===== src/rtl/cache_snoop_bus_arbiter.sv =====
// Round-robin snoop bus arbiter for the per-core MESI controllers.
// Carries one bus transaction at a time: it broadcasts the command, collects snoop responses and waits out any flush.
//
// state | meaning
// IDLE  | no transaction; arbitrate among requesting cores
// SNOOP | broadcast latched command/address, sample hit/flush responses
// FLUSH | snooper write-back occupying the bus, counter running down
// DONE  | completion pulse and shared indication to the granted core
module cache_snoop_bus_arbiter #(
   parameter int NUM_CORES = 4,
   parameter int ADDR_W    = 32,
   parameter int FLUSH_CYC = 2
) (
   input  logic                        clk,
   input  logic                        rstb,
   input  logic [NUM_CORES-1:0]        req_rd,
   input  logic [NUM_CORES-1:0]        req_rdx,
   input  logic [NUM_CORES-1:0]        req_upgr,
   input  logic [NUM_CORES*ADDR_W-1:0] req_addr,
   input  logic [NUM_CORES-1:0]        snp_hit,
   input  logic [NUM_CORES-1:0]        snp_flush,
   output logic [NUM_CORES-1:0]        snp_rd,
   output logic [NUM_CORES-1:0]        snp_rdx,
   output logic [NUM_CORES-1:0]        snp_upgr,
   output logic [ADDR_W-1:0]           snp_addr,
   output logic [NUM_CORES-1:0]        gnt,
   output logic [NUM_CORES-1:0]        done,
   output logic [NUM_CORES-1:0]        c_out,
   output logic                        busy
);

   localparam int IDX_W = (NUM_CORES > 1) ? $clog2(NUM_CORES) : 1;
   localparam int CNT_W = (FLUSH_CYC > 1) ? $clog2(FLUSH_CYC) : 1;

   typedef enum logic [1:0] {IDLE, SNOOP, FLUSH, DONE} stateT;

   stateT                 state, stateNext;
   logic [NUM_CORES-1:0]  gntR;
   logic [IDX_W-1:0]      gntIdx;
   logic [IDX_W-1:0]      rrPtr;
   logic [2:0]            cmdR;      // one-hot {rdx, upgr, rd}
   logic [ADDR_W-1:0]     addrR;
   logic                  sharedR;
   logic [CNT_W-1:0]      flushCnt;

   logic [NUM_CORES-1:0]  reqAny;
   logic                  pickValid;
   logic [IDX_W-1:0]      pickIdx;
   logic [2:0]            cmdPick;
   logic [ADDR_W-1:0]     addrPick;
   logic                  hitOthers;
   logic                  flushOthers;

   assign reqAny      = req_rd | req_rdx | req_upgr;
   assign hitOthers   = |(snp_hit & ~gntR);
   assign flushOthers = |(snp_flush & ~gntR);

   // First requester strictly after the last winner, wrapping around.
   always_comb begin
      int j;
      j         = 0;
      pickValid = 1'b0;
      pickIdx   = '0;
      for (int k = 1; k <= NUM_CORES; k++) begin
         j = int'(rrPtr) + k;
         if (j >= NUM_CORES) j = j - NUM_CORES;
         if (!pickValid && reqAny[j[IDX_W-1:0]]) begin
            pickValid = 1'b1;
            pickIdx   = j[IDX_W-1:0];
         end
      end
   end

   always_comb begin
      cmdPick  = 3'b001;
      addrPick = req_addr[int'(pickIdx)*ADDR_W +: ADDR_W];
      if (req_rdx[pickIdx])       cmdPick = 3'b100;
      else if (req_upgr[pickIdx]) cmdPick = 3'b010;
   end

   always_ff @(posedge clk) begin
      if (rstb) state <= IDLE;
      else      state <= stateNext;
   end

   always_comb begin
      stateNext = state;
      snp_rd    = '0;
      snp_rdx   = '0;
      snp_upgr  = '0;
      snp_addr  = '0;
      done      = '0;
      c_out     = '0;
      gnt       = gntR;
      busy      = (state != IDLE);
      case (state)
         IDLE: begin
            if (pickValid) stateNext = SNOOP;
         end
         SNOOP: begin
            snp_rd    = {NUM_CORES{cmdR[0]}} & ~gntR;
            snp_upgr  = {NUM_CORES{cmdR[1]}} & ~gntR;
            snp_rdx   = {NUM_CORES{cmdR[2]}} & ~gntR;
            snp_addr  = addrR;
            stateNext = flushOthers ? FLUSH : DONE;
         end
         FLUSH: begin
            if (flushCnt == '0) stateNext = DONE;
         end
         DONE: begin
            done      = gntR;
            c_out     = gntR & {NUM_CORES{sharedR}};
            stateNext = IDLE;
         end
         default: stateNext = IDLE;
      endcase
   end

   always_ff @(posedge clk) begin
      if (rstb) begin
         gntR     <= '0;
         gntIdx   <= '0;
         rrPtr    <= IDX_W'(NUM_CORES - 1);
         cmdR     <= '0;
         addrR    <= '0;
         sharedR  <= 1'b0;
         flushCnt <= '0;
      end else begin
         case (state)
            IDLE: begin
               if (pickValid) begin
                  gntR   <= NUM_CORES'(1) << pickIdx;
                  gntIdx <= pickIdx;
                  cmdR   <= cmdPick;
                  addrR  <= addrPick;
               end
            end
            SNOOP: begin
               sharedR <= hitOthers;
               if (flushOthers) flushCnt <= CNT_W'(FLUSH_CYC - 1);
            end
            FLUSH: begin
               if (flushCnt != '0) flushCnt <= flushCnt - CNT_W'(1);
            end
            DONE: begin
               rrPtr <= gntIdx;
               gntR  <= '0;
            end
            default: ;
         endcase
      end
   end

endmodule


===== config.mk =====
export PLATFORM = asap7
export DESIGN_NAME = cache_snoop_bus_arbiter
export DESIGN_NICKNAME = d
export VERILOG_FILES = /design/src/rtl/cache_snoop_bus_arbiter.sv
export SDC_FILE = /design/constraint.sdc
export NUM_CORES = 1
export LEC_CHECK = 0
export ABC_CLOCK_PERIOD_IN_PS = 630
export BUFFER_PORTS_ARGS = -buffer_cell BUFx3_ASAP7_75t_R
export CORE_ASPECT_RATIO = 2
export CORE_MARGIN = 2.5
export CORE_UTILIZATION = 30
export CORNER = WC
export CTS_CLUSTER_DIAMETER = 8
export DETAILED_ROUTE_END_ITERATION = 8
export HOLD_SLACK_MARGIN = 2.0
export PLACE_DENSITY = 0.53
export SLEW_MARGIN = 15
export SYNTH_ARGS = -nofsm -noshare
export SYNTH_HDL_FRONTEND = slang
export SYNTH_SLANG_ARGS = --single-unit

===== constraint.sdc =====
# times in ps, capacitances in fF
create_clock -name clk -period 630 [get_ports clk]
set_input_delay 94.5 -clock clk [delete_from_list [all_inputs] [get_ports clk]]
set_output_delay 94.5 -clock clk [all_outputs]
set_load 2 [all_outputs]

# Word-level counts from Yosys, hierarchy flattened
# Index checks and enable logic that the tools add are counted.
[op_classes]
add_sub_neg = 9
multipliers = 0
div_mod_pow = 0
n_lt_le_gt_ge = 9
n_eq_ne = 6
shifts = 2
muxes = 41
bitwise = 9
n_reduce_logical = 16
[op_table]
columns = ["operator", "count"]
rows = [
  ["indexed part select 128 x 8 -> 32 bit", 1],
  ["2-to-1 mux 32 bit", 1],
  ["AND 4 bit", 6],
  ["2-to-1 mux 4 bit", 6],
  ["2-to-1 mux 2 bit", 11],
  ["< comparator 2 x 3 -> 1 bit, second input constant", 5],
  ["2-to-1 mux 1 bit", 13],
  ["binary-select mux 1 bit (select 2 bit)", 6],
  ["greater-or-equal comparator 3 bit, second input constant", 3],
  ["OR 4 bit", 2],
  ["case mux 2 bit (4 select lines)", 1],
  ["case mux 4 bit (2 select lines)", 1],
  ["AND reduction 2 bit", 4],
  ["OR reduction 4 bit", 2],
  ["subtractor 2 x 1 -> 2 bit, second input constant", 4],
  ["adder 2 x 2 -> 3 bit, second input constant", 2],
  ["inequality test 2 bit, second input constant", 3],
  ["nonzero test 2 bit", 3],
  ["adder 2 x 3 -> 4 bit, second input constant", 1],
  ["== test 2 bit, second input constant", 2],
  ["greater-or-equal comparator 4 x 3 -> 1 bit, second input constant", 1],
  ["inverter 4 bit", 1],
  ["left shift 1 x 2 -> 4 bit, first input constant", 1],
  ["adder 2 x 1 -> 3 bit, second input constant", 1],
  ["other kinds (7)", 11],
]
[word_totals]
ff_bits = 47
latchBits = 0
mem_bits_rw = 0
mem_bits_ro = 0
inputBits = 150
output_inout_bits = 57
elab_cells = 100
memories = 0

# Depth between registers and ports, before layout
# Gate-level depths: netlist of the first run.
[depth]
ltp_word = 19
mapped_depth = 10
mapped_depth_nobuf = 6

# Worst setup path after synthesis of the first run
# OpenSTA, ideal clock, no wires.
[synth_timing]
kind = "input port to flip-flop"
from = "input port req_rd[2]"
to = "register cmdR[0]"
setup_time_ps = 27.6
t_arrival_ps = 457.2
t_required_ps = 602.4
setup_slack_ps = 145.3
path_stages = 9
n_path_buf = 4
path_cell_list = "OR3x1 -> BUFx2 -> OR3x1 -> OAI21x1 -> BUFx3 -> BUFx3 -> AND2x2 -> AO32x1 -> BUFx2"
[synth_via]
elab_chain_cells = 18
word_cells_on_any_way = 31
cone_classes = "mux (22); bitwise (2); reduce/logical (7)"
[synth_lines]
columns = ["element", "line_no", "text"]
rows = [
  ["from (decl)", "16", "input logic [NUM_CORES-1:0] req_rd,"],
  ["OR 4 bit * (2 in a row)", "54", "assign reqAny = req_rd | req_rdx | req_upgr;"],
  ["binary-select mux 1 bit (select 2 bit)", "67", "if (!pickValid && reqAny[j[IDX_W-1:0]]) begin"],
  ["2-to-1 mux 1 bit (not written as such)", "67", ""],
  ["2-to-1 mux 1 bit", "67", ""],
  ["zero test 1 bit", "67", ""],
  ["logical AND 1 bit", "67", ""],
  ["2-to-1 mux 1 bit", "67", ""],
  ["zero test 1 bit", "67", ""],
  ["logical AND 1 bit", "67", ""],
  ["2-to-1 mux 1 bit", "67", ""],
  ["zero test 1 bit", "67", ""],
  ["logical AND 1 bit", "67", ""],
  ["2-to-1 mux 2 bit", "67", ""],
  ["binary-select mux 1 bit (select 2 bit)", "78", "else if (req_upgr[pickIdx]) cmdPick = 3'b010;"],
  ["2-to-1 mux 1 bit (not written as such)", "78", ""],
  ["2-to-1 mux 2 bit", "78", ""],
  ["2-to-1 mux 3 bit", "77", "if (req_rdx[pickIdx]) cmdPick = 3'b100;"],
  ["to (signal assigned)", "134", "cmdR <= cmdPick;"],
  ["to (decl)", "41", "logic [2:0] cmdR;"],
]
# Every way passes the cells marked *; elsewhere a longest branch is shown, timed or not. The select of a mux whose other input is x is not followed.
# A chain may end at the register's enable or synchronous reset.

# Final worst setup path of the first run
[layout_timing]
from = "register state[0]"
to = "output port snp_addr[27]"
[layout_via]
elab_chain_cells = 2
[layout_lines]
columns = ["element", "line_no", "text"]
rows = [
  ["from (decl)", "37", "stateT state, stateNext;"],
  ["from (signal assigned)", "83", "else state <= stateNext;"],
  ["== test 2 x 1 -> 1 bit", "96", "case (state)"],
  ["2-to-1 mux 32 bit", "96", ""],
  ["to (decl)", "25", "output logic [ADDR_W-1:0] snp_addr,"],
]
# No other way between the ends.

==> impl_metrics.py, run 1 <==
metrics = {
    "power": {
        "power_density_nw_per_um2": 3120,
        "power.leakage_nw": 1020,
        "vdd_ir_drop_max_mv": 1.10,
    },
    "synth": {
        "async_reset_ff_share_pct": 0,
        "yosys.area.top_type": "DFFHQNx1",
        "synth_ff_type": "DFFHQNx1",
        "yosysTopAreaCellShare_pct": 23.4,
        "synthXorXnorAreaFrac_pct": 0,
        "synth_area_leaders": "DFFHQNx1, OA21x2, AO221x1",
        "synth_fa_ha_area_share_pct": 0,
        "synth_warnings": 1,
        "syn_inst": 488,
        "ys_top_cells_by_count": "OA21x2, DFFHQNx1, BUFx2",
        "post_synth_num_cell_types": 29,
        "syn_nets": 638,
        "yosys.area_share.simple_pct": 24.9,
        "avgSynthCellArea_um2": 0.120,
        "synth-compound-area-share_pct": 35.6,
        "synth_most_common_cell": "OA21x2",
        "synthesis.area_um2": 58.5,
        "ys_ff_latch": 47,
        "synth_comb_area_leader": "compound AO/OA/AOI/OAI gates",
        "synth.yosys.seq_area_share_pct": 23.4,
    },
    "die": {
        "die_area_um2": 368,
        "fp.dieW_um": 14.9,
        "dieHeight_um": 24.8,
        "coreArea_um2": 191,
        "rows": 72,
        "start_util_pct": 30.6,
        "ios": 207,
    },
    "global_routing": {
        "grt_pass1_vias": 5078,
        "track_usage_pct": 6.93,
        "top_usage_layer": "M3",
        "overflow": 0,
        "grt_pass1_wl_um": 3110,
        "grt_max_degree": 43,
        "grtUsagem4_pct": 5.18,
        "grt_use_m3_pct": 12.8,
        "use_m2_pct": 11.0,
    },
    "setup_path": {
        "endpoint_kind": "primary output",
        "reg2reg_from": "rrPtr[1]$_SDFFE_PP1P_",
        "worstPathArrival_ps": 493,
        "crit_buf_inv": 3,
        "slowest_delay_ps": 124,
        "crit_fanout": 36,
        "crit_chain": "INVx1 -> NAND2x1 -> BUFx5 -> NOR2x1 -> BUFx3",
        "cp_num_cells": 5,
        "r2r_slack_ps": 128,
        "reg2reg_depth": 6,
        "cpMaxStageDelayCell": "DFFHQNx1",
        "startpoint": "state[0]$_SDFFE_PP0P_",
        "cp.required_ps": 536,
        "crit_family": "buffers and inverters",
        "worstSetupEndpoint": "snp_addr[27]",
        "critPathLaunchType": "flop",
        "r2r-end": "addrR[0]$_SDFFE_PP0P_",
        "crit_type": "reg -> out",
    },
    "detailed_routing": {
        "avgViaCountPerCell": 6.64,
        "wl_m4_um": 317,
        "wl_per_cell_um": 2.85,
        "wl_um": 2210,
        "ant_nets": 0,
        "first_pass_iters": 4,
        "drt_iter0_markers": 137,
        "m2_length_um": 660,
        "drcViolationCount": 0,
        "wl_m3_um": 943,
        "num_vias": 5146,
    },
    "timing": {
        "slew_violations": 0,
        "setup_violations": 0,
        "finalHoldViolations": 0,
        "finalCritPeriodShare_pct": 93.2,
        "maxSlewHeadroom_pct": 27.1,
        "tns_ps": 0,
        "max_freq_mhz": 1700,
        "rsz0062_at_grt": "no",
        "holdWs_ps": 27.0,
        "skew_ps": 5.11,
        "worstMarginPinSlew_ps": 233,
        "final.min_clock_period_ps": 587,
    },
    "placed_design": {
        "port_buffers": 206,
        "place_area_um2": 73.3,
        "hpwl_um": 1770,
        "gp_congestion": 0.552,
    },
    "status": {
        "status": "finished, final reports clean",
    },
    "clock_tree": {
        "clock_path_buffers": 2,
        "cts_tree": "done",
        "clk_pin_slew_ps": 44,
        "clkLatencyLatePin_ps": 86,
        "cts-root-buf": "BUFx4",
        "cts_max_level": 2,
        "cts_setup_buffers": 0,
        "cts_buffers": 5,
        "cts_sinks": 47,
        "cts_resized": 0,
        "holdBufCountCts": 0,
    },
    "final_layout": {
        "utilization_pct": 38.9,
        "fin_nets": 780,
        "drive_above_1_share_pct": 57.7,
        "syn_to_final_growth_pct": 27.1,
        "antenna_cells": 0,
        "fin_area_um2": 74.4,
    },
    "hold_path": {
        "min_path_type": "in -> reg",
    },
    "flow_run": {
        "max_cap_viol_count": 0,
    },
}
==> worst register-to-register path: stages (launching register included) <==
cell and delay [ps]:
DFFHQNx1 93, BUFx2 59, AND2x2 47, AO221x2 127, OA21x2 89, OA21x2 31
OA211x2 36
==> worst min path at each step <==
| stage | end | cells after the start | startpoint | slack [ps] |
|---|---|---|---|---|
| final | state[0]$_SDFFE_PP0P_ | 2 | rstb | 27 |
| after global routing | state[0]$_SDFFE_PP0P_ | 2 | rstb | 22 |
| after CTS | state[0]$_SDFFE_PP0P_ | 2 | rstb | 24 |
| after detailed placement | cmdR[2]$_SDFFE_PP0P_ | 1 | cmdR[2]$_SDFFE_PP0P_ | 93 |
| after global placement | cmdR[2]$_SDFFE_PP0P_ | 1 | cmdR[2]$_SDFFE_PP0P_ | 91 |
| after floorplan | cmdR[2]$_SDFFE_PP0P_ | 1 | cmdR[2]$_SDFFE_PP0P_ | 86 |
==> layer usage <==
metal | part of all wire [%] | vias to the layer above
M1 | - | 2011
M3 | 43 | 369
M5 | 13 | 4
M4 | 14 | 134
M7 | 0 | -
M2 | 30 | 2628
M6 | 0 | 0
==> cells in the final DEF, fill, tap and decap left out <==
master,count
BUFx3,208
OA21x2,70
DFFHQNx1,47
NAND2x1,43
NOR2x1,41
AND3x1,38
OA211x2,37
AO221x1,35
AND2x2,25
INVx1,16
OR3x1,10
AO21x1,9
BUFx2,6
BUFx4,5
OAI21x1,4
AO22x1,4
AO32x1,4
AOI221x1,3
AOI21x1,3
BUFx5,3
INVx2,2
OAI22x1,2
NOR3x1,2
AOI211x1,2
OR4x1,2
INVx3,2
AND2x4,1
AO221x2,1
OR2x2,1
AND4x1,1
AOI22x1,1
OA22x2,1
BUFx24,1
BUFx6f,1
==> where the power goes <==
part	switching, W	internal [W]	leakage [nW]
clock network	0.0000252	0.0000248	20.3
logic	0.0000392	0.0000524	864
registers	0.00000761	0.0000816	134
==> kinds of logic (layout without fill, tap and decap cells) <==
family | after synthesis | count (layout)
compound gates | 176 | 176
simple gates | 164 | 164
flops | 47 | 47
buf+inv | 101 | 244
==> final cells by class <==
class,count,area [um2]
Multi-Input combinational cell,340,35.5
Sequential cell,47,13.7
Fill cell,1038,117
Inverter,18,0.816
Clock buffer,6,0.948
Timing Repair Buffer,218,19.1
Clock inverter,2,0.146
Tap cell,144,4.20
==> through the flow <==
| stage | std cells | worst slack [ps] | total power (W) |
|---|---|---|---|
| 5_1_grt | 775 | 11.5 | 0.000241 |
| 3_3_place_gp | 767 | 71.6 | 0.000185 |
| 4_1_cts | 775 | 41.1 | 0.000234 |
| 3_5_place_dp | 767 | 66.1 | 0.000186 |
| 6_report | 775 | 43.0 | 0.000232 |
| 2_1_floorplan | 488 | 145 | 0.000172 |
==> flip-flops by register name (all words and copies together), names as in the netlist <==
name and cells:
flushCnt 1, cmdR 3, rrPtr 2, sharedR 1, state 2, gntIdx 2, gnt 4, addrR 32
No activity file was read; power rests on OpenSTA's default activity.
==> run 2, diff against run 1 <==
Settings changed: ABC_AREA from default to 1, PLACE_DENSITY 0.53 to 0.52.
==> run 2 against run 1 <==
  * Clock skew increased by 0.99 ps
  * Core utilization increased by 2.9 points
  * Flip-flop and latch count unchanged
  * Synthesized cell count increased by 12%
  * Worst setup slack got worse by 20 ps
  * Largest cell class unchanged
==> impl_metrics.py, run 2 <==
metrics = {
    "setup_path": {
        "r2r_slack_ps": 23,
        "r2r-end": "cmdR[1]$_SDFFE_PP0P_",
        "reg2reg_from": "rrPtr[0]$_SDFFE_PP1P_",
        "cpMaxStageDelayCell": "DFFHQNx1",
        "crit_fanout": 12,
        "critPathLaunchType": "flop",
        "endpoint_kind": "flop",
        "slowest_delay_ps": 87,
        "cp.required_ps": 708,
        "worstPathArrival_ps": 685,
        "crit_type": "reg -> reg",
        "critPathMostFrequentCell": "NAND2x2",
        "reg2reg_depth": 14,
        "crit_chain": "BUFx6f -> INVx5 -> AOI21x1 -> NOR2x1 -> NAND2x2 -> OAI21x1 -> NAND2x2 -> NAND2x2 -> NAND2x2 -> BUFx4f -> NAND2x1 -> AO21x1 -> NAND3x1 -> AOI21x1",
    },
    "synth": {
        "synth_ff_type": "DFFHQNx1",
        "ys_ff_latch": 47,
        "synth_most_common_cell": "INVx1",
        "synth.yosys.seq_area_share_pct": 22.7,
        "yosys.area_share.simple_pct": 25.9,
        "synth_comb_area_leader": "compound AO/OA/AOI/OAI gates",
        "yosys.area.top_type": "DFFHQNx1",
        "synth-compound-area-share_pct": 37.0,
        "synth_area_leaders": "DFFHQNx1, AOI21x1, NOR2x1",
        "post_synth_num_cell_types": 32,
        "async_reset_ff_share_pct": 0,
        "syn_inst": 546,
        "syn_nets": 696,
        "synthesis.area_um2": 60.3,
        "synthXorXnorAreaFrac_pct": 0.266,
        "synth_fa_ha_area_share_pct": 0,
        "synth_warnings": 1,
        "yosysTopAreaCellShare_pct": 22.7,
        "avgSynthCellArea_um2": 0.110,
        "ys_top_cells_by_count": "INVx1, NOR2x1, AOI21x1",
    },
    "timing": {
        "maxSlewHeadroom_pct": 43.0,
        "skew_ps": 6.09,
        "holdWs_ps": 35.7,
        "slew_violations": 0,
        "final.min_clock_period_ps": 607,
        "setup_violations": 0,
        "finalCritPeriodShare_pct": 96.4,
        "finalHoldViolations": 0,
        "worstMarginPinSlew_ps": 182,
        "rsz0062_at_grt": "yes",
        "tns_ps": 0,
        "max_freq_mhz": 1650,
    },
    "clock_tree": {
        "holdBufCountCts": 0,
        "cts_sinks": 47,
        "cts_max_level": 2,
        "cts_tree": "done",
        "cts_buffers": 5,
        "clkLatencyLatePin_ps": 85,
        "cts-root-buf": "BUFx4",
        "clk_pin_slew_ps": 44,
        "clock_path_buffers": 2,
    },
    "placed_design": {
        "hpwl_um": 1850,
        "gp_congestion": 0.561,
        "placedCellCount": 875,
        "port_buffers": 206,
    },
    "power": {
        "power_density_nw_per_um2": 3330,
        "p_int_w": 0.000161,
        "power.leakage_nw": 1050,
        "sw_frac_of_total_pct": 40.8,
        "vdd_ir_drop_max_mv": 1.10,
        "power_frac_comb_pct": 51.1,
        "pwr-share-seq_pct": 33.7,
        "switchingPower_w": 0.000111,
        "power.share.clock_pct": 15.2,
    },
    "final_layout": {
        "utilization_pct": 41.9,
        "regMostFlops": "addrR",
        "n_fill_cell": 1092,
        "mostFrequentLayoutCells": "BUFx3, INVx1, NOR2x1",
        "largest_reg_flops": 32,
        "drive_above_1_share_pct": 36.3,
        "layout.cells.non_filler": 888,
        "antenna_cells": 0,
        "final_common_cell": "BUFx3",
        "area.sequential_um2": 13.7,
        "fin_nets": 892,
        "syn_to_final_growth_pct": 36.0,
        "multi_input_area_um2": 38.2,
    },
    "die": {
        "rows": 73,
        "ios": 207,
        "die_area_um2": 376,
        "dieHeight_um": 25.1,
        "start_util_pct": 30.8,
        "coreArea_um2": 196,
        "fp.dieW_um": 15.0,
    },
    "hold_path": {
        "whs_path_depth": 3,
        "min_path_type": "in -> reg",
        "hp-start": "req_addr[6]",
        "whs_endpoint": "addrR[6]$_SDFFE_PP0P_",
    },
    "detailed_routing": {
        "m2_length_um": 671,
        "wl_m4_um": 254,
        "wl_per_cell_um": 2.47,
        "ant_nets": 0,
        "avgViaCountPerCell": 6.10,
        "first_pass_iters": 3,
        "drcViolationCount": 0,
        "num_vias": 5415,
        "drt_iter0_markers": 103,
        "wl_um": 2200,
        "wl_m3_um": 984,
    },
    "global_routing": {
        "grt_max_degree": 39,
        "grt_pass1_wl_um": 3130,
        "track_usage_pct": 6.74,
        "grt_pass1_vias": 5414,
        "overflow": 0,
    },
    "status": {
        "status": "finished, final reports clean",
    },
    "flow_run": {
        "max_cap_viol_count": 0,
    },
}
## run 2: changes by cell type after synthesis, moves of 33 or more
cell / before / now
INVx1: 17 / 110
OA21x2: 70 / 3
AOI21x1: 3 / 63
OAI22x1: 2 / 40
OA211x2: 37 / 1
AO221x1: 36 / 2
NOR2x1: 41 / 74
## run 2: worst max-delay path by stage
| stage | from | to | slack (ps) | depth (start not counted) |
|---|---|---|---|---|
| after global placement | req_upgr[1] | cmdR[0]$_SDFFE_PP0P_ | 7 | 14 |
| after CTS | rrPtr[0]$_SDFFE_PP1P_ | cmdR[0]$_SDFFE_PP0P_ | 7 | 14 |
| after detailed placement | rrPtr[0]$_SDFFE_PP1P_ | cmdR[0]$_SDFFE_PP0P_ | -4 | 14 |
| final | rrPtr[0]$_SDFFE_PP1P_ | cmdR[1]$_SDFFE_PP0P_ | 23 | 14 |
| after floorplan | rrPtr[0]$_SDFFE_PP1P_ | addrR[14]$_SDFFE_PP0P_ | 86 | 14 |
| after global routing | rrPtr[0]$_SDFFE_PP1P_ | cmdR[1]$_SDFFE_PP0P_ | -3 | 14 |
## run 2: what timing repair did
item / 4_1_cts / 5_1_grt
setup buffers: 0 / 5
cloned: 0 / 1
endpoints found under the setup margin: 3 / 31
resized for setup: 3 / 9
pin swaps: 0 / 2
## run 2: cell families (layout without fill, tap and decap cells)
family          after synthesis  in the layout
simple gates                166            167
buf+inv                     149            344
compound gates              183            183
flops                        47             47
xor+xnor                      1              1
## run 2: final cells by class
cell class,count,area share (%)
Tap cell,146,5.19
Sequential cell,47,16.7
Clock inverter,1,0.124
Inverter,114,6.31
Multi-Input combinational cell,351,46.6
Clock buffer,6,0.871
Timing Repair Buffer,223,24.2
## run 2: power by group through the flow
| stage | logic, W | clock network, W | registers (W) |
|---|---|---|---|
| 6_report | 0.000139 | 0.0000414 | 0.0000922 |
| 5_1_grt | 0.000147 | 0.0000443 | 0.0000929 |
| 4_1_cts | 0.000139 | 0.0000424 | 0.0000922 |
| 3_5_place_dp | 0.000138 | 0 | 0.0000951 |
| 3_3_place_gp | 0.000137 | 0 | 0.0000949 |
| 2_1_floorplan | 0.000107 | 0 | 0.0000940 |
## run 2: per-stage QoR
stage                     instance area, um2  worst slack [ps]  power [W]
after CTS                               81.4              7.18   0.000273
after global placement                  80.5              6.50   0.000232
after detailed placement                80.5             -3.75   0.000233
after global routing                    82.0             -2.63   0.000284
after floorplan                         60.3              85.8   0.000201
final                                   82.0              22.5   0.000273
## run 2: per-layer routing
layer	vias up	GRT usage [%]
M7	-	0
M6	0	0
M5	2	5.11
M4	134	3.83
M3	319	13.1
M2	2777	11.3
M1	2183	-
## run 2: worst max-delay path: cells and delay by family (launching register included)
kind | cells | cell delay, ps
compound gates | 4 | 131
buf+inv | 3 | 128
flops | 1 | 87
simple gates | 7 | 247
==> run 3, diff against run 2 <==
Settings changed: ABC_CLOCK_PERIOD_IN_PS 630 to 710.
Clock period 630 ps to 710 ps, I/O delays scaled along.
==> run 3 against run 2 <==
  * Routed wire length down 2.0%
  * First-iteration DRC count down 58%
  * Critical path depth down 2
==> impl_metrics.py, run 3 (synthesis gave the netlist of run 2 again) <==
metrics = {
    "flow_run": {
        "max_cap_viol_count": 0,
    },
    "power": {
        "power_density_nw_per_um2": 2890,
        "power.leakage_nw": 1020,
        "vdd_ir_drop_max_mv": 0.858,
    },
    "final_layout": {
        "syn_to_final_growth_pct": 34.3,
        "antenna_cells": 0,
        "fin_area_um2": 81.0,
        "fin_nets": 886,
        "largest_reg_flops": 32,
        "final_common_cell": "BUFx3",
        "utilization_pct": 41.4,
        "mostFrequentLayoutCells": "BUFx3, INVx1, NOR2x1",
        "drive_above_1_share_pct": 35.9,
        "regMostFlops": "addrR",
    },
    "timing": {
        "rsz0062_at_grt": "no",
        "final.min_clock_period_ps": 658,
        "maxSlewHeadroom_pct": 42.0,
        "setup_violations": 0,
        "finalCritPeriodShare_pct": 92.7,
        "worstMarginPinSlew_ps": 185,
        "max_freq_mhz": 1520,
        "slew_violations": 0,
        "skew_ps": 4.73,
        "finalHoldViolations": 0,
        "setup_slack_ps": 51.6,
        "tns_ps": 0,
    },
    "setup_path": {
        "critPathLaunchType": "flop",
        "cp.required_ps": 789,
        "crit_type": "reg -> reg",
        "endpoint_kind": "flop",
        "reg2reg_depth": 12,
        "cpMaxStageDelayCell": "DFFHQNx2",
        "r2r-end": "addrR[9]$_SDFFE_PP0P_",
        "worstPathArrival_ps": 737,
        "critPathMostFrequentCell": "NOR2x1",
        "crit_fanout": 20,
        "r2r_slack_ps": 52,
        "crit_chain": "INVx5 -> AOI21x1 -> OAI21x1 -> NAND2x2 -> INVx1 -> NOR2x1 -> OAI21x1 -> NOR2x1 -> INVx2 -> OAI22x1 -> NOR2x1 -> AOI21x1",
        "reg2reg_from": "rrPtr[0]$_SDFFE_PP1P_",
        "slowest_delay_ps": 135,
    },
    "status": {
        "status": "finished, final reports clean",
    },
    "global_routing": {
        "top_usage_layer": "M3",
        "grt_use_m3_pct": 13.5,
        "grt_pass1_vias": 5304,
        "grtUsagem4_pct": 3.44,
        "use_m2_pct": 11.5,
        "grt_pass1_wl_um": 3120,
        "grt_max_degree": 39,
        "overflow": 0,
        "track_usage_pct": 6.71,
    },
    "die": {
        "coreArea_um2": 196,
        "dieHeight_um": 25.1,
        "fp.dieW_um": 15.0,
        "rows": 73,
        "start_util_pct": 30.8,
        "die_area_um2": 376,
        "ios": 207,
    },
    "detailed_routing": {
        "ant_nets": 0,
        "avgViaCountPerCell": 6.08,
        "wl_m3_um": 991,
        "wl_per_cell_um": 2.44,
        "num_vias": 5365,
        "drt_iter0_markers": 43,
        "wl_m4_um": 227,
        "m2_length_um": 676,
        "first_pass_iters": 4,
        "wl_um": 2150,
        "drcViolationCount": 0,
    },
    "clock_tree": {
        "clock_path_buffers": 2,
        "cts-root-buf": "BUFx4",
        "cts_max_level": 2,
        "cts_buffers": 5,
        "holdBufCountCts": 0,
        "cts_sinks": 47,
        "clkLatencyLatePin_ps": 83,
        "cts_setup_buffers": 0,
        "cts_tree": "done",
        "clk_pin_slew_ps": 41,
    },
    "placed_design": {
        "gp_congestion": 0.553,
        "hpwl_um": 1860,
        "place_area_um2": 80.3,
        "place_ws_ps": 33.7,
        "port_buffers": 206,
    },
    "hold_path": {
        "whs_endpoint": "addrR[28]$_SDFFE_PP0P_",
        "min_path_type": "in -> reg",
        "whs_path_depth": 3,
        "hp-start": "req_addr[28]",
    },
}
run 3: cell types whose count changed in the layout (fill, tap and decap cells not counted), moves of 2 or more:
cell | previous run | this run
BUFx4f | 3 | 0
BUFx3 | 207 | 209
BUFx5 | 2 | 0
BUFx6f | 5 | 3
run 3: how the worst max path moves through the flow:
stage	end	slack [ps]	start	depth (start not counted)
6_report	addrR[9]$_SDFFE_PP0P_	52	rrPtr[0]$_SDFFE_PP1P_	12
5_1_grt	addrR[17]$_SDFFE_PP0P_	11	rrPtr[0]$_SDFFE_PP1P_	12
4_1_cts	cmdR[0]$_SDFFE_PP0P_	30	rrPtr[0]$_SDFFE_PP1P_	13
3_5_place_dp	cmdR[0]$_SDFFE_PP0P_	34	rrPtr[0]$_SDFFE_PP1P_	13
3_3_place_gp	cmdR[0]$_SDFFE_PP0P_	46	rrPtr[0]$_SDFFE_PP1P_	13
2_1_floorplan	addrR[14]$_SDFFE_PP0P_	166	rrPtr[0]$_SDFFE_PP1P_	14
run 3: metal layers:
layer,part of all wire (%),vias to the layer above
M5,12,0
M2,31,2753
M1,-,2170
M4,11,129
M6,0,0
M7,0,-
M3,46,313
run 3: area by class of cell:
class                      instances  area, um2
tap                              146       4.26
multi-input combinational        350       38.1
timing repair buffer             218       19.2
fill                            1098        115
inverter                         114       5.15
sequential                        47       13.7
clock buffer                       6      0.583
clock inverter                     1     0.0729
run 3: worst max-delay path: cells and delay by family (launching register included):
family / cells / cell delay (ps)
AOI/OAI and AO/OA: 5 / 203
buffers and inverters: 3 / 171
and+or+nand+nor: 4 / 138
DFF: 1 / 135
run 3: what timing repair did:
item / 4_1_cts / 5_1_grt
hold endpoints to repair: 0 / 0
endpoints found under the setup margin: 0 / 3
resized for setup: 0 / 1
run 3: stage by stage:
step | std cells | power [W] | hold slack, ps
floorplan | 546 | 0.000179 | 86.1
global placement | 875 | 0.000205 | 93.3
detailed placement | 875 | 0.000206 | 95.0
CTS | 882 | 0.000237 | 46.9
global route | 882 | 0.000245 | 45.3
finish | 882 | 0.000234 | 50.4
run 3: power breakdown:
part	switching [W]	leakage, nW	internal, W	total, W
Sequential	0.00000683	134	0.0000753	0.0000822
Combinational	0.0000694	877	0.0000503	0.000121
Clock	0.0000201	10.3	0.0000116	0.0000317
